The PDK used here is ASAP7 with modified .lib files: the timing, capacitance and power values were changed, while the .lef, .gds and wire RC files are unchanged. All results below are for the modified .lib, and differ from what the original PDK gives.

### src/rtl/alu_op_sequencer.sv
// Issue/capture wrapper around a slow-settling structural ALU: registers one operation,
// waits a fixed number of edges for the ripple carry to settle, then captures the result.
module alu_op_sequencer #(
  parameter int unsigned Width        = 32,
  parameter int unsigned SettleCycles = 16
) (
  input  logic             clk_i,
  input  logic             rst_i,
  input  logic             in_valid_i,
  output logic             in_ready_o,
  input  logic [Width-1:0] in_a_i,
  input  logic [Width-1:0] in_b_i,
  input  logic [2:0]       in_cmd_i,
  output logic [Width-1:0] alu_a_o,
  output logic [Width-1:0] alu_b_o,
  output logic [2:0]       alu_cmd_o,
  input  logic [Width-1:0] alu_res_i,
  input  logic             alu_carryout_i,
  input  logic             alu_overflow_i,
  output logic             out_valid_o,
  input  logic             out_ready_i,
  output logic [Width-1:0] out_res_o,
  output logic             out_carryout_o,
  output logic             out_overflow_o,
  output logic             out_zero_o,
  output logic             busy_o
);

  typedef enum logic [1:0] {StIdle, StSettle, StHold} state_e;

  localparam logic [7:0] CntLoad = 8'(SettleCycles - 1);

  state_e           state_q;
  logic [7:0]       cnt_q;
  logic [Width-1:0] alu_a_q, alu_b_q, out_res_q;
  logic [2:0]       alu_cmd_q;
  logic             out_valid_q, out_carryout_q, out_overflow_q, out_zero_q;
  logic             accept;

  always_comb begin
    in_ready_o = (state_q == StIdle) || ((state_q == StHold) && out_ready_i);
    accept     = in_valid_i && in_ready_o;
  end

  always_ff @(posedge clk_i or posedge rst_i) begin
    if (rst_i) begin
      state_q        <= StIdle;
      cnt_q          <= '0;
      alu_a_q        <= '0;
      alu_b_q        <= '0;
      alu_cmd_q      <= '0;
      out_res_q      <= '0;
      out_carryout_q <= 1'b0;
      out_overflow_q <= 1'b0;
      out_zero_q     <= 1'b0;
      out_valid_q    <= 1'b0;
    end else begin
      unique case (state_q)
        StIdle, StHold: begin
          // In HOLD, accept implies out_ready, so the handshake and the new issue share an edge
          if (accept) begin
            alu_a_q     <= in_a_i;
            alu_b_q     <= in_b_i;
            alu_cmd_q   <= in_cmd_i;
            cnt_q       <= CntLoad;
            out_valid_q <= 1'b0;
            state_q     <= StSettle;
          end else if ((state_q == StHold) && out_ready_i) begin
            out_valid_q <= 1'b0;
            state_q     <= StIdle;
          end
        end
        StSettle: begin
          if (cnt_q != 8'd0) begin
            cnt_q <= cnt_q - 8'd1;
          end else begin
            out_res_q      <= alu_res_i;
            out_carryout_q <= alu_carryout_i;
            out_overflow_q <= alu_overflow_i;
            out_zero_q     <= ~|alu_res_i;
            out_valid_q    <= 1'b1;
            state_q        <= StHold;
          end
        end
        default: state_q <= StIdle;
      endcase
    end
  end

  always_comb begin
    alu_a_o        = alu_a_q;
    alu_b_o        = alu_b_q;
    alu_cmd_o      = alu_cmd_q;
    out_valid_o    = out_valid_q;
    out_res_o      = out_res_q;
    out_carryout_o = out_carryout_q;
    out_overflow_o = out_overflow_q;
    out_zero_o     = out_zero_q;
    busy_o         = (state_q == StSettle);
  end

endmodule

### config.mk
export PLATFORM = asap7
export DESIGN_NAME = alu_op_sequencer
export DESIGN_NICKNAME = d
export VERILOG_FILES = /design/src/rtl/alu_op_sequencer.sv
export SDC_FILE = /design/constraint.sdc
export NUM_CORES = 1
export LEC_CHECK = 0
export BC_NLDM_LIB_FILES = /design/modified/asap7sc7p5t_AO_RVT_FF_nldm_211120.lib /design/modified/asap7sc7p5t_INVBUF_RVT_FF_nldm_220122.lib /design/modified/asap7sc7p5t_OA_RVT_FF_nldm_211120.lib /design/modified/asap7sc7p5t_SIMPLE_RVT_FF_nldm_211120.lib /design/modified/asap7sc7p5t_SEQ_RVT_FF_nldm_220123.lib
export BUFFER_PORTS_ARGS = -buffer_cell BUFx2_ASAP7_75t_R
export CAP_MARGIN = 15
export CELL_PAD_IN_SITES_DETAIL_PLACEMENT = 1
export CELL_PAD_IN_SITES_GLOBAL_PLACEMENT = 1
export CORE_ASPECT_RATIO = 2
export CORE_MARGIN = 1.5
export CORE_UTILIZATION = 35
export CORNER = BC
export CTS_CLUSTER_DIAMETER = 40
export CTS_CLUSTER_SIZE = 28
export DETAILED_ROUTE_END_ITERATION = 10
export HOLD_SLACK_MARGIN = 3.0
export PLACE_DENSITY_LB_ADDON = 0.1
export SLEW_MARGIN = 40
export SYNTH_ARGS = -nofsm -noshare
export SYNTH_HDL_FRONTEND = slang
export SYNTH_SLANG_ARGS = --single-unit
### constraint.sdc
# times in ps, capacitances in fF
create_clock -name clk_i -period 445 [get_ports clk_i]
set_input_delay 44.5 -clock clk_i [delete_from_list [all_inputs] [get_ports clk_i]]
set_output_delay 44.5 -clock clk_i [all_outputs]
set_load 0.5 [all_outputs]
### asap7_excerpts/config.mk
# From asap7/config.mk (excerpt)
# A value set with ?= is a default, which the design's own settings replace.
export DONT_USE_CELLS          = *x1p*_ASAP7* *xp*_ASAP7*
export DONT_USE_CELLS          += SDF* ICG*
export IO_PLACER_H             ?= M4
export IO_PLACER_V             ?= M5
export MIN_ROUTING_LAYER       ?= M2
export MIN_CLK_ROUTING_LAYER   ?= M4
export MAX_ROUTING_LAYER       ?= M7
### asap7_excerpts/tech.lef
# From asap7/lef/asap7_tech_1x_201209.lef (excerpt)
LAYER M1
  TYPE ROUTING ;
  DIRECTION VERTICAL ;
  PITCH 0.036 ;
  WIDTH 0.018 ;
END M1
LAYER M2
  TYPE ROUTING ;
  DIRECTION HORIZONTAL ;
  WIDTH 0.018 ;
  PITCH 0.045 0.036 ;
END M2
LAYER M3
  TYPE ROUTING ;
  DIRECTION VERTICAL ;
  PITCH 0.036 ;
  WIDTH 0.018 ;
END M3
LAYER M4
  TYPE ROUTING ;
  DIRECTION HORIZONTAL ;
  PITCH 0.048 ;
  WIDTH 0.024 ;
END M4
LAYER M5
  TYPE ROUTING ;
  DIRECTION VERTICAL ;
  PITCH 0.048 ;
  WIDTH 0.024 ;
END M5
LAYER M6
  TYPE ROUTING ;
  DIRECTION HORIZONTAL ;
  PITCH 0.064 ;
  WIDTH 0.032 ;
END M6
LAYER M7
  TYPE ROUTING ;
  DIRECTION VERTICAL ;
  PITCH 0.064 ;
  WIDTH 0.032 ;
  TYPE ROUTING ;
  DIRECTION VERTICAL ;
END M7
# From asap7/lef/asap7sc7p5t_28_R_1x_220121a.lef (excerpt)
SITE asap7sc7p5t
  CLASS CORE ;
  SIZE 0.054 BY 0.270 ;
END asap7sc7p5t
### asap7_excerpts/setRC.tcl
# From asap7/setRC.tcl (excerpt)
# kohm/um and fF/um, for estimates until the routed wires are extracted.
set_layer_rc -layer M2 -resistance 4.62311E-02 -capacitance 1.84542E-01
set_layer_rc -layer M3 -resistance 3.63251E-02 -capacitance 1.53955E-01
set_layer_rc -layer M4 -resistance 2.03083E-02 -capacitance 1.89434E-01
set_layer_rc -layer M5 -resistance 1.93005E-02 -capacitance 1.71593E-01
set_layer_rc -layer M6 -resistance 1.18619E-02 -capacitance 1.76146E-01
set_layer_rc -layer M7 -resistance 1.25311E-02 -capacitance 1.47030E-01
set_wire_rc -signal -resistance 3.23151E-02 -capacitance 1.73323E-01
set_wire_rc -clock -resistance 5.13971E-02 -capacitance 1.44549E-01
### asap7_excerpts/modified/cells.lib
/* modified .lib (not the original values) */
/* Excerpt of the modified library that the flow read. It holds, for a selection of cell families,
   the type with the most total area after synthesis of run 1. Some cells of the worst setup path
   after layout of run 1 are included. Delay tables are given for some arcs of that path, cut to the
   rows and columns near its slews and loads. The other tables are samples, cut to their first index
   points. All files have the units and conditions of the first. Other cells, attributes and tables
   are omitted. */
/* /design/modified/asap7sc7p5t_AO_RVT_FF_nldm_211120.lib (modified) */
library (asap7sc7p5t_AO_RVT_FF_nldm_211120) {
  delay_model : table_lookup;
  capacitive_load_unit (1,ff);
  leakage_power_unit : "1pW";
  time_unit : "1ps";
  voltage_unit : "1V";
  input_threshold_pct_fall : 50;
  input_threshold_pct_rise : 50;
  nom_voltage : 0.77;
  output_threshold_pct_fall : 50;
  output_threshold_pct_rise : 50;
  slew_lower_threshold_pct_fall : 10;
  slew_lower_threshold_pct_rise : 10;
  slew_upper_threshold_pct_fall : 90;
  slew_upper_threshold_pct_rise : 90;
  lu_table_template (delay_template_7x7_x1) {
    variable_1 : input_net_transition;
    variable_2 : total_output_net_capacitance;
  }
  power_lut_template (power_template_7x7_x1) {
    variable_1 : input_transition_time;
    variable_2 : total_output_net_capacitance;
  }
  cell (AO21x1_ASAP7_75t_R) {
    area : 0.08748;
    leakage_power () {
      value : 70.533;
    }
    pin (Y) {
      direction : output;
      function : "(A1 * A2) + (B)";
      timing () {
        related_pin : "A1";
        timing_sense : positive_unate;
        timing_type : combinational;
        cell_rise (delay_template_7x7_x1) {
          index_1 ("5, 10");
          index_2 ("0.72, 1.44, 2.88");
          values ( \
            "11.3211, 13.4096, 17.1504", \
            "12.1272, 14.2191, 17.9549" \
          );
        }
      }
      internal_power () {
        related_pin : "B";
        when : "(!A1 * !A2)";
        rise_power (power_template_7x7_x1) {
          index_1 ("5, 10");
          index_2 ("0.72, 1.44");
          values ( \
            "0.132037, 0.138248", \
            "0.125697, 0.130808" \
          );
        }
      }
    }
    pin (A1) {
      direction : input;
      capacitance : 0.725409;
    }
    pin (A2) {
      direction : input;
      capacitance : 0.741982;
    }
    pin (B) {
      direction : input;
      capacitance : 0.742322;
    }
  }
}
/* /design/modified/asap7sc7p5t_INVBUF_RVT_FF_nldm_220122.lib (modified) */
library (asap7sc7p5t_INVBUF_RVT_FF_nldm_211120) {
  lu_table_template (delay_template_7x7_x1) {
    variable_1 : input_net_transition;
    variable_2 : total_output_net_capacitance;
  }
  cell (BUFx2_ASAP7_75t_R) {
    area : 0.0729;
    leakage_power () {
      value : 100.025;
    }
    pin (Y) {
      direction : output;
      function : "A";
      timing () {
        related_pin : "A";
        timing_sense : positive_unate;
        timing_type : combinational;
        cell_rise (delay_template_7x7_x1) {
          index_1 ("160, 320");
          index_2 ("1.44, 2.88");
          values ( \
            "30.0892, 32.6781", \
            "36.5638, 39.537" \
          );
        }
      }
    }
    pin (A) {
      direction : input;
      capacitance : 0.444322;
    }
  }
  cell (BUFx3_ASAP7_75t_R) {
    area : 0.08748;
    pin (Y) {
      direction : output;
      function : "A";
      timing () {
        related_pin : "A";
        timing_sense : positive_unate;
        timing_type : combinational;
        cell_rise (delay_template_7x7_x1) {
          index_1 ("5, 10, 20");
          index_2 ("46.08, 92.16");
          values ( \
            "49.5508, 88.2201", \
            "50.963, 89.6342", \
            "53.5335, 92.2001" \
          );
        }
      }
    }
    pin (A) {
      direction : input;
      capacitance : 0.534005;
    }
  }
  cell (INVx1_ASAP7_75t_R) {
    area : 0.04374;
    leakage_power () {
      value : 26.093;
    }
    pin (Y) {
      direction : output;
      function : "!A";
      timing () {
        related_pin : "A";
        timing_sense : negative_unate;
        timing_type : combinational;
        cell_rise (delay_template_7x7_x1) {
          index_1 ("5, 10");
          index_2 ("0.72, 1.44");
          values ( \
            "5.61139, 7.74504", \
            "7.20825, 9.56193" \
          );
        }
      }
    }
    pin (A) {
      direction : input;
      capacitance : 0.567484;
    }
  }
}
/* /design/modified/asap7sc7p5t_OA_RVT_FF_nldm_211120.lib (modified) */
library (asap7sc7p5t_OA_RVT_FF_nldm_211120) {
  lu_table_template (delay_template_7x7_x1) {
    variable_1 : input_net_transition;
    variable_2 : total_output_net_capacitance;
  }
  power_lut_template (power_template_7x7_x1) {
    variable_1 : input_transition_time;
    variable_2 : total_output_net_capacitance;
  }
  cell (OA21x2_ASAP7_75t_R) {
    area : 0.10206;
    leakage_power () {
      value : 105.37;
    }
    pin (Y) {
      direction : output;
      function : "(A1 * B) + (A2 * B)";
      timing () {
        related_pin : "A1";
        timing_sense : positive_unate;
        timing_type : combinational;
        cell_rise (delay_template_7x7_x1) {
          index_1 ("10, 20, 40");
          index_2 ("2.88, 5.76");
          values ( \
            "21.9873, 26.838", \
            "25.0961, 29.9369", \
            "29.7655, 34.6641" \
          );
        }
      }
      internal_power () {
        related_pin : "B";
        when : "(!A1 * A2)";
        rise_power (power_template_7x7_x1) {
          index_1 ("5, 10, 20");
          index_2 ("1.44, 2.88, 5.76");
          values ( \
            "0.172458, 0.180439, 0.189333", \
            "0.167772, 0.175223, 0.184589", \
            "0.163994, 0.169326, 0.172611" \
          );
        }
      }
    }
    pin (A1) {
      direction : input;
      capacitance : 0.599806;
    }
    pin (A2) {
      direction : input;
      capacitance : 0.629035;
    }
    pin (B) {
      direction : input;
      capacitance : 0.617231;
    }
  }
}
/* /design/modified/asap7sc7p5t_SIMPLE_RVT_FF_nldm_211120.lib (modified) */
library (asap7sc7p5t_SIMPLE_RVT_FF_nldm_250407) {
  lu_table_template (delay_template_7x7) {
    variable_1 : input_net_transition;
    variable_2 : total_output_net_capacitance;
  }
  cell (AND3x1_ASAP7_75t_R) {
    area : 0.08748;
    cell_leakage_power : 49.6514;
    leakage_power () {
      value : 49.6514;
    }
    pin (Y) {
      direction : output;
      function : "(A * B * C)";
      timing () {
        related_pin : "A";
        timing_sense : positive_unate;
        timing_type : combinational;
        cell_rise (delay_template_7x7) {
          index_1 ("5, 10");
          index_2 ("0.72, 1.44");
          values ( \
            "15.5534, 18.0812", \
            "16.7933, 19.3071" \
          );
        }
      }
    }
    pin (A) {
      direction : input;
      capacitance : 0.764387;
    }
    pin (B) {
      direction : input;
      capacitance : 0.716563;
    }
    pin (C) {
      direction : input;
      capacitance : 0.755138;
    }
  }
  cell (NAND2x1_ASAP7_75t_R) {
    area : 0.08748;
    cell_leakage_power : 86.1669;
    leakage_power () {
      value : 86.1669;
    }
    pin (Y) {
      direction : output;
      function : "(!A) + (!B)";
      timing () {
        related_pin : "A";
        timing_sense : negative_unate;
        timing_type : combinational;
        cell_rise (delay_template_7x7) {
          index_1 ("5, 10, 20");
          index_2 ("0.72, 1.44");
          values ( \
            "11.3998, 14.3431", \
            "13.8092, 16.7701", \
            "18.0726, 21.5956" \
          );
        }
      }
    }
    pin (A) {
      direction : input;
      capacitance : 1.29478;
    }
    pin (B) {
      direction : input;
      capacitance : 1.29666;
    }
  }
  cell (OR4x1_ASAP7_75t_R) {
    area : 0.10206;
    cell_leakage_power : 65.5585;
    leakage_power () {
      value : 65.5585;
    }
    pin (Y) {
      direction : output;
      function : "(A) + (B) + (C) + (D)";
      timing () {
        related_pin : "A";
        timing_sense : positive_unate;
        timing_type : combinational;
        cell_rise (delay_template_7x7) {
          index_1 ("5, 10");
          index_2 ("0.72, 1.44, 2.88");
          values ( \
            "8.9615, 10.8118, 14.2819", \
            "10.2419, 12.0945, 15.5747" \
          );
        }
      }
    }
    pin (A) {
      direction : input;
      capacitance : 0.518975;
    }
    pin (B) {
      direction : input;
      capacitance : 0.48478;
    }
    pin (C) {
      direction : input;
      capacitance : 0.483744;
    }
    pin (D) {
      direction : input;
      capacitance : 0.49805;
    }
  }
  cell (TIEHIx1_ASAP7_75t_R) {
    area : 0.04374;
    cell_leakage_power : 1.08106;
    leakage_power () {
      value : 1.08106;
    }
    pin (H) {
      direction : output;
      function : "1";
    }
  }
}
/* /design/modified/asap7sc7p5t_SEQ_RVT_FF_nldm_220123.lib (modified) */
library (asap7sc7p5t_SEQ_RVT_FF_nldm_220123) {
  lu_table_template (delay_template_7x7) {
    variable_1 : input_net_transition;
    variable_2 : total_output_net_capacitance;
  }
  power_lut_template (passive_power_template_7x1) {
    variable_1 : input_transition_time;
  }
  cell (DFFASRHQNx1_ASAP7_75t_R) {
    area : 0.37908;
    leakage_power () {
      value : 163.977;
    }
    pin (QN) {
      direction : output;
      function : "IQN";
      timing () {
        related_pin : "CLK";
        timing_sense : non_unate;
        timing_type : rising_edge;
        cell_rise (delay_template_7x7) {
          index_1 ("5, 10");
          index_2 ("1.44, 2.88, 5.76, 11.52");
          values ( \
            "46.9519, 53.7143, 64.9407, 84.0378", \
            "48.7212, 55.4867, 66.7109, 85.8509" \
          );
        }
      }
    }
    pin (CLK) {
      direction : input;
      capacitance : 0.437742;
      internal_power () {
        when : "(!D * !RESETN * !SETN * !QN)";
        rise_power (passive_power_template_7x1) {
          index_1 ("5, 10");
          values ( \
            "0.364605, 0.359329" \
          );
        }
      }
    }
    pin (D) {
      direction : input;
      capacitance : 0.542383;
    }
    pin (RESETN) {
      direction : input;
      capacitance : 0.698531;
    }
    pin (SETN) {
      direction : input;
      capacitance : 1.01308;
    }
    ff (IQN,IQNN) {
      clear : "!SETN";
      clocked_on : "CLK";
      next_state : "!D";
      preset : "!RESETN";
    }
  }
}
The following results are with the modified .lib, not the original.
# --- Use of the excerpt's cells after synthesis of run 1 ---
synth_cells_by_type:
  columns: ["cell_type", "count", "total_area_um2"]
  rows:
  - ["DFFASRHQNx1", 113, 42.836]
  - ["OA21x2", 105, 10.716]
  - ["AO21x1", 106, 9.273]
  - ["INVx1", 111, 4.855]
  - ["BUFx2", 30, 2.187]
  - ["NAND2x1", 8, 0.700]
  - ["OR4x1", 6, 0.612]
  - ["AND3x1", 4, 0.350]
  - ["BUFx3", 4, 0.350]
  - ["TIEHIx1", 1, 0.044]
  - ["types not in the excerpt (14)", 29, 3.441]
  - ["all cells", 517, 75.364]

# --- Slew, load and delay along the final worst setup path of run 1 ---
# Loads are pin plus wire capacitance. Wire resistance can move a delay away from a plain table lookup.
layout_launch:
  path_kind: "reg2out"
  launch_clock_arrival_ps: 52.4
layout_path_arcs:
  columns: ["cell_type", "pins", "edges", "input_wire_delay_ps", "input_transition_ps", "output_load_fF", "arc_delay_ps"]
  rows:
  - ["DFFASRHQNx1", "CLK->QN", "rise->rise", 0.0, 8.9, 3.63, 57.8]
  - ["OA21x2", "A1->Y", "rise->rise", 0.5, 37.8, 3.48, 30.2]
  - ["BUFx3", "A->Y", "rise->rise", 0.1, 17.0, 64.79, 42.2]
  - ["BUFx2", "A->Y", "rise->rise", 38.7, 180.6, 0.74, 29.6]
layout_path_end:
  t_arrival_ps: 251.6
  required_time_ps: 400.5
  slack_ps: 148.9

The following results are with the modified .lib, not the original.
==> summary.md, run 1 <==
| Metric | Value |
|---|---|
| Run status | `finished clean` |
| Placed insts | `between 900 and 1000` |
| Design Power | `~0.0020 W` |
| Fin Clk Skew | `2.69 ps` |
| Fin nets | `about 1000` |
| Finished Layout Cells | `~1100` |
| Fillers | `around 1500` |
| Cell Rows | `76` |
| Post-synthesis compound-gate area fraction | `0.279` |
| DP Area | `97.6 µm²` |
| Num CTS Buffers | `17` |
| Sequential area share after synthesis | `0.568` |
| Fin worst setup slack | `between 100 and 150 ps` |
| Setup WS pre-CTS | `roughly 180 ps` |
| Dpl hpwl | `between 1.5 and 2 mm` |
| Placer Congestion | `between 0.5 and 0.6` |
| Simple-gate share of the synthesized area | `0.0462` |
| Final setup violation count | `0` |
| XOR/XNOR Fraction of Synth Area | `0` |
| P_leak | `around 47 nW` |
| Synth unique cells | `24` |
| Max-slew violation count | `0` |
| Crit path buf inv count | `2` |
| Final Hold Fails | `0` |
| Worst-Margin Slew | `between 150 and 200 ps` |
| Gr usage total | `0.0825` |
| Antenna Cells | `0` |
| Min-delay worst type | `in -> reg` |
| Post-CTS Setup Bufs | `0` |
| CP max stage delay | `~58 ps` |
| DR iter-0 viols | `~120` |
| RSZ-0062 raised after global routing | `no` |
| Mapped Cells | `between 500 and 600` |
| Die footprint | `318 µm²` |
| Worst R2R Start | `cnt_q[0]` |
| Ys Warns | `1` |
| FF+latch count, synth | `~110` |
| CP top delay family | `buffers and inverters` |
| Cell Area, Synth | `75.4 µm²` |
| Slowest library cell on the worst path | `DFFASRHQNx1` |
| Adder-cell share of the synthesized area | `0` |
| Hold Path Origin | `in_a_i[24]` |
| Main combinational cell family by area after synthesis | `compound AO/OA/AOI/OAI gates` |
| CTS Sinks | `113` |
| Min Tclk post-route | `~300 ps` |
| Fin area | `between 100 and 150 µm²` |
| Worst-Skew Late Latency | `52 ps` |
| Share of cells above drive strength 1 | `0.478` |
| First-pass DRT Iterations | `3` |
| CTS Hold Bufs | `46` |
| Slew HR | `0.390` |
| Register Area | `between 40 and 50 µm²` |
| Io pins | `210` |
| Max cap viols | `0` |
| Die height | `between 20 and 25 µm` |
| Final Cycle Share | `0.665` |
| Max Clk Rate | `roughly 3.4 GHz` |
| Post-route setup TNS | `0 ps` |
| Multi-input logic area | `24.6 µm²` |
| Vias in the first global route | `approximately 6100` |
| GRT overflow | `0` |
| Critical Path Source Type | `register` |
| H-tree Lvls | `4` |
| Post-cts sizing count | `0` |
| Worst R2R Path Depth | `5` |
| Maximum vdd ir drop | `~4.7 mV` |
| Synth Area per Inst | `between 0.1 and 0.15 µm²` |
| Post-route DRC | `0` |
| ANT nets after route | `0` |
| Global-route wire length before repair | `approximately 3.3 mm` |
| CTS tree | `built` |
| PD cells | `about 18000 nW/µm²` |
| Wire length per cell | `approximately 2 µm` |
| Critical path required time | `between 400 and 500 ps` |
| Clock tree root buffer cell | `BUFx4` |
| Drt total wl | `around 2.2 mm` |
| Starting Density | `0.356` |
| Worst Hold End | `alu_a_o[24]` |
| CP Max Fanout | `70` |
| Crit Reg-Reg Endpoint | `out_zero_o` |
| Area Overhead vs Synth | `43.4%` |
| Port Buffer Count | `between 200 and 250` |
| Die X | `13.4 µm` |
| Hold path cells | `2` |
| Core Area | `~210 µm²` |
| Avg Vias per Cell | `a little under 6` |
| Reg clk slew, reported paths | `between 8 and 9 ps` |
| Critical path type | `reg -> out` |
| Crit. End Element | `output pin` |
| CP cell instances | `OA21x2 -> BUFx3 -> BUFx2` |
| Worst R2R Setup Slack | `around 170 ps` |
| Max Root-Sink Buffers | `2` |
| Worst setup path startpoint | `state_q[1]` |
| Critical Path AT | `252 ps` |
| DR vias | `between 6000 and 7000` |
| Largest net degree at the start of global routing | `just over 70` |
-- power breakdown --
group          total, W  switching [W]  internal [W]
combinational  0.000846       0.000383      0.000463
clock          0.000348       0.000137      0.000212
sequential     0.000790      0.0000661      0.000724
-- layout by cell type (no fill, tap or decap), drive strengths merged --
cell / Yosys / final
AO221: 1 / 1
AO21: 106 / 106
AND3: 4 / 4
AND2: 1 / 1
OA21: 105 / 105
AOI21: 2 / 2
OR5: 3 / 3
OAI21: 4 / 4
DFFASRHQN: 113 / 113
TIEHI: 1 / 113
OR3: 6 / 6
AOI211: 1 / 1
BUF: 37 / 321
NAND2: 9 / 9
AND5: 1 / 1
OR4: 6 / 6
AND4: 4 / 4
INV: 113 / 118
-- synthesized netlist by cell type --
library cell	count	area [µm²]
AND2x2	1	0.0875
AND3x1	4	0.350
AND4x1	3	0.306
AND4x2	1	0.117
AND5x2	1	0.292
AO21x1	106	9.27
AO221x1	1	0.146
AOI211x1	1	0.175
AOI21x1	2	0.233
BUFx2	30	2.19
BUFx3	4	0.350
BUFx6f	3	0.437
DFFASRHQNx1	113	42.8
INVx1	111	4.86
INVx2	1	0.0583
INVx5	1	0.102
NAND2x1	8	0.700
NAND2x2	1	0.146
OA21x2	105	10.7
OAI21x1	4	0.467
OR3x1	6	0.525
OR4x1	6	0.612
OR5x1	3	0.350
TIEHIx1	1	0.0437
-- cells by family (layout without fill, tap and decap cells) --
family | Yosys count | count (layout)
compound gates | 219 | 219
buf+inv | 150 | 439
flops | 113 | 113
simple gates | 34 | 34
other cells | 1 | 113
-- per-layer routing --
metal	wire (µm)	GRT usage	share of wire	up-vias
M1	-	-	-	2340
M7	0	0	0	-
M3	1100	0.166	0.50	382
M2	762	0.167	0.35	3393
M5	89	0.0284	0.041	0
M4	239	0.0435	0.11	86
M6	0	0	0	0
-- worst max-delay path by stage --
stage                 endpoint  cells after the start
detailed placement  out_zero_o                      5
CTS                     busy_o                      4
global route        in_ready_o                      3
floorplan           alu_a_o[0]                      1
global placement    out_zero_o                      5
finish              in_ready_o                      3
-- through the flow --
step / hold slack [ps] / util
floorplan: 42.0 / -
global placement: 44.1 / 0.461
detailed placement: 44.0 / 0.461
CTS: 3.00 / 0.499
global route: 3.04 / 0.511
finish: 6.87 / 0.511
-- cell type report --
type                       instances  share of cell area
multi-input combinational        253               0.227
tie                              113              0.0457
tap                              152              0.0410
inverter                         113              0.0467
clock inverter                     5             0.00297
clock buffer                      25              0.0390
timing repair buffer             296               0.201
sequential                       113               0.396
-- sequential cells by signal, indices dropped and copies added (netlist names) --
register,cells
alu_a_o,32
alu_b_o,32
out_res_o,32
cnt_q,8
alu_cmd_o,3
state_q,2
out_carryout_o,1
out_overflow_o,1
out_valid_o,1
out_zero_o,1
Power figures use the tool's default switching activity.
==> inputs of run 2 (changes only) <==
==> constraint.sdc (replaced) <==
# times in ps, capacitances in fF
create_clock -name clk_i -period 290 [get_ports clk_i]
set_input_delay 29 -clock clk_i [delete_from_list [all_inputs] [get_ports clk_i]]
set_output_delay 29 -clock clk_i [all_outputs]
set_load 0.5 [all_outputs]
The following results are with the modified .lib, not the original.
==> summary.md, run 2 (same netlist as run 1, synthesis figures left out) <==
| Metric | Value |
|---|---|
| Fin nets | `1142 (+13%)` |
| RSZ-0062 raised after global routing | `no` |
| Largest net degree at the start of global routing | `68 (-4.2%)` |
| Critical path type | `reg -> out` |
| Switching power share of the total | `0.299 (+0.00389)` |
| Critical Path AT | `246 ps (-6 ps)` |
| Die footprint | `318 µm² (unchanged)` |
| Max Clk Rate | `3.64 GHz` |
| Final Util | `0.556 (+0.0457)` |
| H-tree Lvls | `4 (unchanged)` |
| Switching power | `0.000928 W (+59%)` |
| Clock tree root buffer cell | `BUFx4` |
| Max Root-Sink Buffers | `2 (unchanged)` |
| Slowest library cell on the worst path | `DFFASRHQNx1` |
| Fin Clk Skew | `2.72 ps (+0.0290 ps)` |
| Min-delay worst type | `in -> reg` |
| CP top delay family | `buffers and inverters` |
| Post-route DRC | `0 (unchanged)` |
| Commonest non-fill, non-tap cell in the layout | `BUFx2` |
| Core Area | `212 µm² (unchanged)` |
| Port Buffer Count | `209 (unchanged)` |
| Max cap viols | `0 (unchanged)` |
| Post-route setup TNS | `0 ps (unchanged)` |
| Int Power | `0.00218 W (+56%)` |
| Avg Vias per Cell | `5.74 (-1.0%)` |
| Worst-Skew Late Latency | `53 ps (about the same)` |
| Routed M2 length | `822 µm (+7.9%)` |
| CTS Sinks | `113 (unchanged)` |
| CP max stage delay | `57 ps (about the same)` |
| CTS tree | `built` |
| Design Power | `0.00311 W (+56%)` |
| Crit path buf inv count | `3 (+1)` |
| Reg clk slew, reported paths | `9 ps (about the same)` |
| Antenna Cells | `0 (unchanged)` |
| GRT overflow | `0 (unchanged)` |
| ANT nets after route | `0 (unchanged)` |
| Area Overhead vs Synth | `56.2%` |
| Vias in the first global route | `7014 (+16%)` |
| Max-slew violation count | `0 (unchanged)` |
| Starting Density | `0.356 (unchanged)` |
| Final Cycle Share | `0.947` |
| Combinational share of power | `0.440 (+0.014)` |
| Num CTS Buffers | `17 (unchanged)` |
| DR vias | `6884 (+11%)` |
| Setup WS pre-CTS | `38.3 ps (-137 ps)` |
| Dpl hpwl | `1.63 mm (+3.1%)` |
| Placer Congestion | `0.552 (+3.2%)` |
| Cell Rows | `76 (unchanged)` |
| Fin worst setup slack | `15.3 ps (-134 ps)` |
| Gr usage total | `0.0928 (+0.0103)` |
| Slew HR | `0.666 (+0.276)` |
| Final Hold Fails | `0 (unchanged)` |
| CP Max Fanout | `45 (-36%)` |
| Commonest cells after routing, fill and taps aside | `416 x BUFx2, 113 x DFFASRHQNx1, 113 x TIEHIx1` |
| Maximum vdd ir drop | `8.11 mV (+72%)` |
| Die X | `13.4 µm (unchanged)` |
| Critical path required time | `261 ps (-140 ps)` |
| Die height | `23.8 µm (unchanged)` |
| CP cell instances | `NAND2x1 -> INVx2 -> BUFx3 -> BUFx2` |
| Crit. End Element | `output pin` |
| Share of cells above drive strength 1 | `0.543 (+0.0647)` |
| Run status | `finished clean` |
| First-pass DRT Iterations | `4 (+1)` |
| PD cells | `26400 nW/µm² (+44%)` |
| Clock power share | `0.172 (-0.004)` |
| DR WL M4 | `274 µm (+15%)` |
| DR iter-0 viols | `89 (-27%)` |
| Sequential power share | `0.388 (-0.010)` |
| Global-route wire length before repair | `3.78 mm (+14%)` |
| Worst-Margin Slew | `107 ps (-88.4 ps)` |
| Min Tclk post-route | `approximately 270 ps` |
| Io pins | `210 (unchanged)` |
| Final setup violation count | `0 (unchanged)` |
| M3 wire len | `1.22 mm (+11%)` |
| P_leak | `54.2 nW (+15%)` |
| Wire length per cell | `2.01 µm (-1.7%)` |
| Critical Path Source Type | `register` |
| Drt total wl | `2.41 mm (+10%)` |
==> run 2: cell types whose count changed in the layout (fill, tap and decap cells not counted) <==
cell | previous run | this run
INVx2 | 4 | 5
BUFx3 | 5 | 9
BUFx6f | 1 | 3
BUFx2 | 292 | 416
INVx3 | 3 | 2
==> run 2: final timing paths <==
check | end | slack (ps) | start | cells past startpoint
worst max-delay path | busy_o | 15 | state_q[1] | 4
max in group asynchronous | alu_b_o[10] | 193 | rst_i | 5
worst max register to register | cnt_q[5] | 37 | cnt_q[2] | 5
worst min register to register | out_valid_o | 44 | out_valid_o | 1
worst min-delay path | state_q[1] | 6 | out_ready_i | 4
min in group asynchronous | out_res_o[28] | 11 | rst_i | 4
==> run 2: stage by stage <==
| step | hold WS [ps] | cells | instance area, µm² |
|---|---|---|---|
| floorplan | 33.8 | 629 | 80.3 |
| global route | 3.80 | 1200 | 118 |
| finish | 6.41 | 1200 | 118 |
| detailed placement | 44.3 | 965 | 98.3 |
| CTS | -9.87 | 1195 | 117 |
| global placement | 43.9 | 965 | 98.3 |
==> run 2: final cells by class <==
type	instances	area, µm²
Fill cell	1632	93.9
Sequential cell	113	42.8
Timing Repair Buffer	426	31.4
Multi-Input combinational cell	253	24.6
Inverter	113	5.03
Tie cell	113	4.94
Tap cell	152	4.43
Clock buffer	25	4.21
Clock inverter	5	0.321
==> run 2: routing by layer <==
metal,vias to the layer above,track usage,share of wire
M6,0,0,0
M3,428,0.192,0.51
M5,0,0.0294,0.039
M2,3767,0.183,0.34
M7,-,0,0
M4,89,0.0494,0.11
M1,2600,-,-
==> run 2: power groups by stage <==
| stage | clock, W | sequential (W) | combinational (W) |
|---|---|---|---|
| floorplan | 0 | 0.00120 | 0.000934 |
| global placement | 0 | 0.00121 | 0.00129 |
| detailed placement | 0 | 0.00122 | 0.00131 |
| CTS | 0.000543 | 0.00121 | 0.00137 |
| global route | 0.000564 | 0.00122 | 0.00145 |
| finish | 0.000535 | 0.00121 | 0.00136 |
==> run 2: repair_timing <==
action                    in CTS  in global routing
hold buffers                 200                  5
hold endpoints to repair     130                  3
setup buffers                  0                  0
resized for setup              0                  0
==> run 2: worst reg2reg max path: cells and delay by family, from the launching register on <==
| family | cells | stage delay, ps |
|---|---|---|
| AND/OR/NAND/NOR | 2 | 71 |
| AO/OA/AOI/OAI | 2 | 66 |
| flip-flops | 1 | 59 |
| buffers and inverters | 1 | 40 |
==> inputs of run 3 (changes only) <==
--- a/config.mk
+++ b/config.mk
@@ -5,6 +5,7 @@
 export SDC_FILE = /design/constraint.sdc
 export NUM_CORES = 1
 export LEC_CHECK = 0
+export ABC_AREA = 1
 export BC_NLDM_LIB_FILES = /design/modified/asap7sc7p5t_AO_RVT_FF_nldm_211120.lib /design/modified/asap7sc7p5t_INVBUF_RVT_FF_nldm_220122.lib /design/modified/asap7sc7p5t_OA_RVT_FF_nldm_211120.lib /design/modified/asap7sc7p5t_SIMPLE_RVT_FF_nldm_211120.lib /design/modified/asap7sc7p5t_SEQ_RVT_FF_nldm_220123.lib
 export BUFFER_PORTS_ARGS = -buffer_cell BUFx2_ASAP7_75t_R
 export CAP_MARGIN = 15
The following results are with the modified .lib, not the original.
==> summary.md, run 3 <==
| Metric | Value |
|---|---|
| Worst-Skew Late Latency | `53 ps (about the same)` |
| Max Root-Sink Buffers | `2 (unchanged)` |
| Clock tree root buffer cell | `BUFx4` |
| Io pins | `210 (unchanged)` |
| Slew HR | `0.588 (-0.0779)` |
| Port Buffer Count | `209 (unchanged)` |
| Main combinational cell family by area after synthesis | `simple AND/OR/NAND/NOR gates` |
| FF+latch count, synth | `113 (unchanged)` |
| DR iter-0 viols | `96 (+7.9%)` |
| Max Clk Rate | `3.93 GHz (+8.0%)` |
| Post-cts sizing count | `0 (unchanged)` |
| Mapped Cells | `548 (+6.0%)` |
| PD cells | `24500 nW/µm² (-7.2%)` |
| Die height | `24.0 µm (+0.99%)` |
| Register Area | `42.8 µm² (unchanged)` |
| Simple-gate share of the synthesized area | `0.183 (+0.137)` |
| Adder-cell share of the synthesized area | `0 (unchanged)` |
| Placer Congestion | `0.533 (-3.6%)` |
| Fin Clk Skew | `2.75 ps (+0.0353 ps)` |
| Crit path buf inv count | `4 (+1)` |
| First-pass DRT Iterations | `4 (unchanged)` |
| Critical path type | `reg -> out` |
| Cell Rows | `77 (+1.3%)` |
| Ys Warns | `1 (unchanged)` |
| Slowest library cell on the worst path | `DFFASRHQNx1` |
| Fillers | `1686 (+3.3%)` |
| Top cells by area, synth | `DFFASRHQNx1 56%, AND3x1 12%, AO21x1 12%, INVx1 6.5%, AND2x2 2.4%` |
| XOR/XNOR Fraction of Synth Area | `0.00208 (+0.00208)` |
| Run status | `finished clean` |
| Drt total wl | `2.35 mm (-2.6%)` |
| Setup WS pre-CTS | `72.3 ps (+34.1 ps)` |
| Post-synth ARST share | `1.00 (unchanged)` |
| Maximum vdd ir drop | `8.05 mV (-0.78%)` |
| Post-synthesis compound-gate area fraction | `0.152 (-0.127)` |
| M3 wire len | `1.18 mm (-3.2%)` |
| Final Util | `0.529 (-0.0269)` |
| Max cap viols | `0 (unchanged)` |
| Largest net degree at the start of global routing | `70 (+2.9%)` |
| Max-slew violation count | `0 (unchanged)` |
| H-tree Lvls | `4 (unchanged)` |
| Crit. End Element | `output pin` |
| Post-route DRC | `0 (unchanged)` |
| GRT overflow | `0 (unchanged)` |
| Predominant post-synthesis flop cell | `DFFASRHQNx1` |
| Final Cycle Share | `0.877 (-0.0701)` |
| Yosys top cell by area | `DFFASRHQNx1` |
| Synth Area per Inst | `0.141 µm² (-3.5%)` |
| Share of cells above drive strength 1 | `0.430 (-0.113)` |
| RSZ-0062 raised after global routing | `no` |
| CTS Sinks | `113 (unchanged)` |
| Global-route wire length before repair | `3.57 mm (-5.4%)` |
| Min Tclk post-route | `254 ps (-20.3 ps)` |
| Final Hold Fails | `0 (unchanged)` |
| Die X | `13.5 µm (+0.87%)` |
| Routed M2 length | `813 µm (-1.1%)` |
| Final setup violation count | `0 (unchanged)` |
| Wire length per cell | `1.99 µm (-0.84%)` |
| ANT nets after route | `0 (unchanged)` |
| Synth unique cells | `24 (unchanged)` |
| Hold_ws | `5.60 ps (-0.808 ps)` |
| Min-delay worst type | `in -> reg` |
| Avg Vias per Cell | `5.68 (-0.92%)` |
| Multi-input logic area | `26.0 µm² (+5.8%)` |
| Vias in the first global route | `6646 (-5.2%)` |
| DR vias | `6701 (-2.7%)` |
| CP Max Fanout | `69 (+53%)` |
| Yosys top cell area share | `0.556 (-0.0127)` |
| Reg clk slew, reported paths | `9 ps (about the same)` |
| Gr usage total | `0.0866 (-0.00623)` |
| Commonest non-fill, non-tap cell in the layout | `BUFx2` |
| Core Area | `218 µm² (+2.9%)` |
| Post-route setup TNS | `0 ps (unchanged)` |
| Most common cell in the netlist | `INVx1` |
| Critical path required time | `261 ps (about the same)` |
| CTS tree | `built` |
| Commonest cells after routing, fill and taps aside | `358 x BUFx2, 113 x INVx1, 113 x DFFASRHQNx1, 113 x TIEHIx1` |
| Die footprint | `324 µm² (+1.9%)` |
| Worst-Margin Slew | `132 ps (+24.9 ps)` |
| Post-synth top cells | `114 x INVx1, 113 x DFFASRHQNx1, 106 x AND3x1, 106 x AO21x1` |
| CP cell instances | `INVx1 -> AO21x1 -> INVx4 -> BUFx6f -> BUFx2` |
| Num CTS Buffers | `17 (unchanged)` |
| Cell Area, Synth | `77.1 µm² (+2.3%)` |
| Dpl hpwl | `1.70 mm (+4.7%)` |
| CP top delay family | `buffers and inverters` |
| Fin worst setup slack | `35.7 ps (+20.3 ps)` |
| CP max stage delay | `55 ps (-2 ps)` |
| Starting Density | `0.354 (-0.00216)` |
| Critical Path AT | `225 ps (-20 ps)` |
| P_leak | `52.0 nW (-3.9%)` |
| Critical Path Source Type | `register` |
| Fin nets | `1117 (-2.2%)` |
| DR WL M4 | `248 µm (-9.5%)` |
| Antenna Cells | `0 (unchanged)` |
| Sequential area share after synthesis | `0.556 (-0.0127)` |
| Area Overhead vs Synth | `49.6%` |
-- run 3: cell count changes after synthesis, moves of 4 or more --
cell     before  now
OR3x1         6    0
OR4x1         6    0
AND2x4        0    4
AND2x2        1   21
NOR2x1        0   16
NAND2x1       8    2
AOI21x1       2    8
AND3x1        4  106
OR3x4         0    4
BUFx2        30   21
BUFx3         4    8
OA21x2      105    4
-- run 3: layout make-up --
cell class | count | area share
sequential | 113 | 0.372
timing repair buffer | 366 | 0.236
multi-input combinational | 282 | 0.225
inverter | 119 | 0.0462
tie | 113 | 0.0429
tap | 154 | 0.0389
clock buffer | 22 | 0.0331
clock inverter | 10 | 0.00632
-- run 3: final timing paths --
path | cells past startpoint | to | slack [ps] | from
hold reg to reg | 2 | alu_a_o[3] | 51 | alu_a_o[3]
min in group asynchronous | 3 | alu_b_o[21] | 10 | rst_i
hold / removal | 4 | alu_b_o[31] | 6 | in_b_i[31]
setup / recovery | 5 | in_ready_o | 36 | state_q[1]
setup reg to reg | 6 | out_res_o[20] | 67 | cnt_q[4]
max in group asynchronous | 4 | alu_b_o[24] | 205 | rst_i
-- run 3: power by group --
group | switching [W] | leakage, nW | total (W) | internal [W]
logic | 0.000608 | 36.7 | 0.00117 | 0.000562
registers | 0.0000951 | 10.9 | 0.00113 | 0.00103
clock network | 0.000220 | 4.43 | 0.000528 | 0.000308
total | 0.000922 | 52.0 | 0.00282 | 0.00190
-- run 3: cells by family (layout without fill, tap and decap cells) --
family	after synthesis	after routing
compound gates	126	126
xor+xnor	1	1
buf+inv	152	517
flops	113	113
other cells	1	113
simple gates	155	155
-- run 3: worst reg2reg max path, stage delays in order (launching register included) --
cell and delay [ps]:
DFFASRHQNx1 62, AND2x2 30, AND2x2 21, AND3x1 18
INVx2 27, BUFx6f 26, AO21x1 23
-- run 3: per-stage QoR --
step,cells,instance area (µm²),power (W)
6_report,1179,115,0.00282
5_1_grt,1179,115,0.00293
4_1_cts,1153,113,0.00284
3_5_place_dp,1001,100,0.00227
3_3_place_gp,1001,100,0.00225
2_1_floorplan,660,82.0,0.00191
-- run 3: what timing repair did --
item / CTS / global route
hold endpoints to repair: 131 / 26
setup buffers: 0 / 0
hold buffers: 120 / 26
-- run 3: routing by layer --
| metal | vias up | track usage | part of all wire |
|---|---|---|---|
| M7 | - | 0 | 0 |
| M6 | 0 | 0 | 0 |
| M5 | 0 | 0.0335 | 0.045 |
| M4 | 87 | 0.0408 | 0.11 |
| M3 | 409 | 0.181 | 0.50 |
| M2 | 3650 | 0.168 | 0.35 |
| M1 | 2555 | - | - |
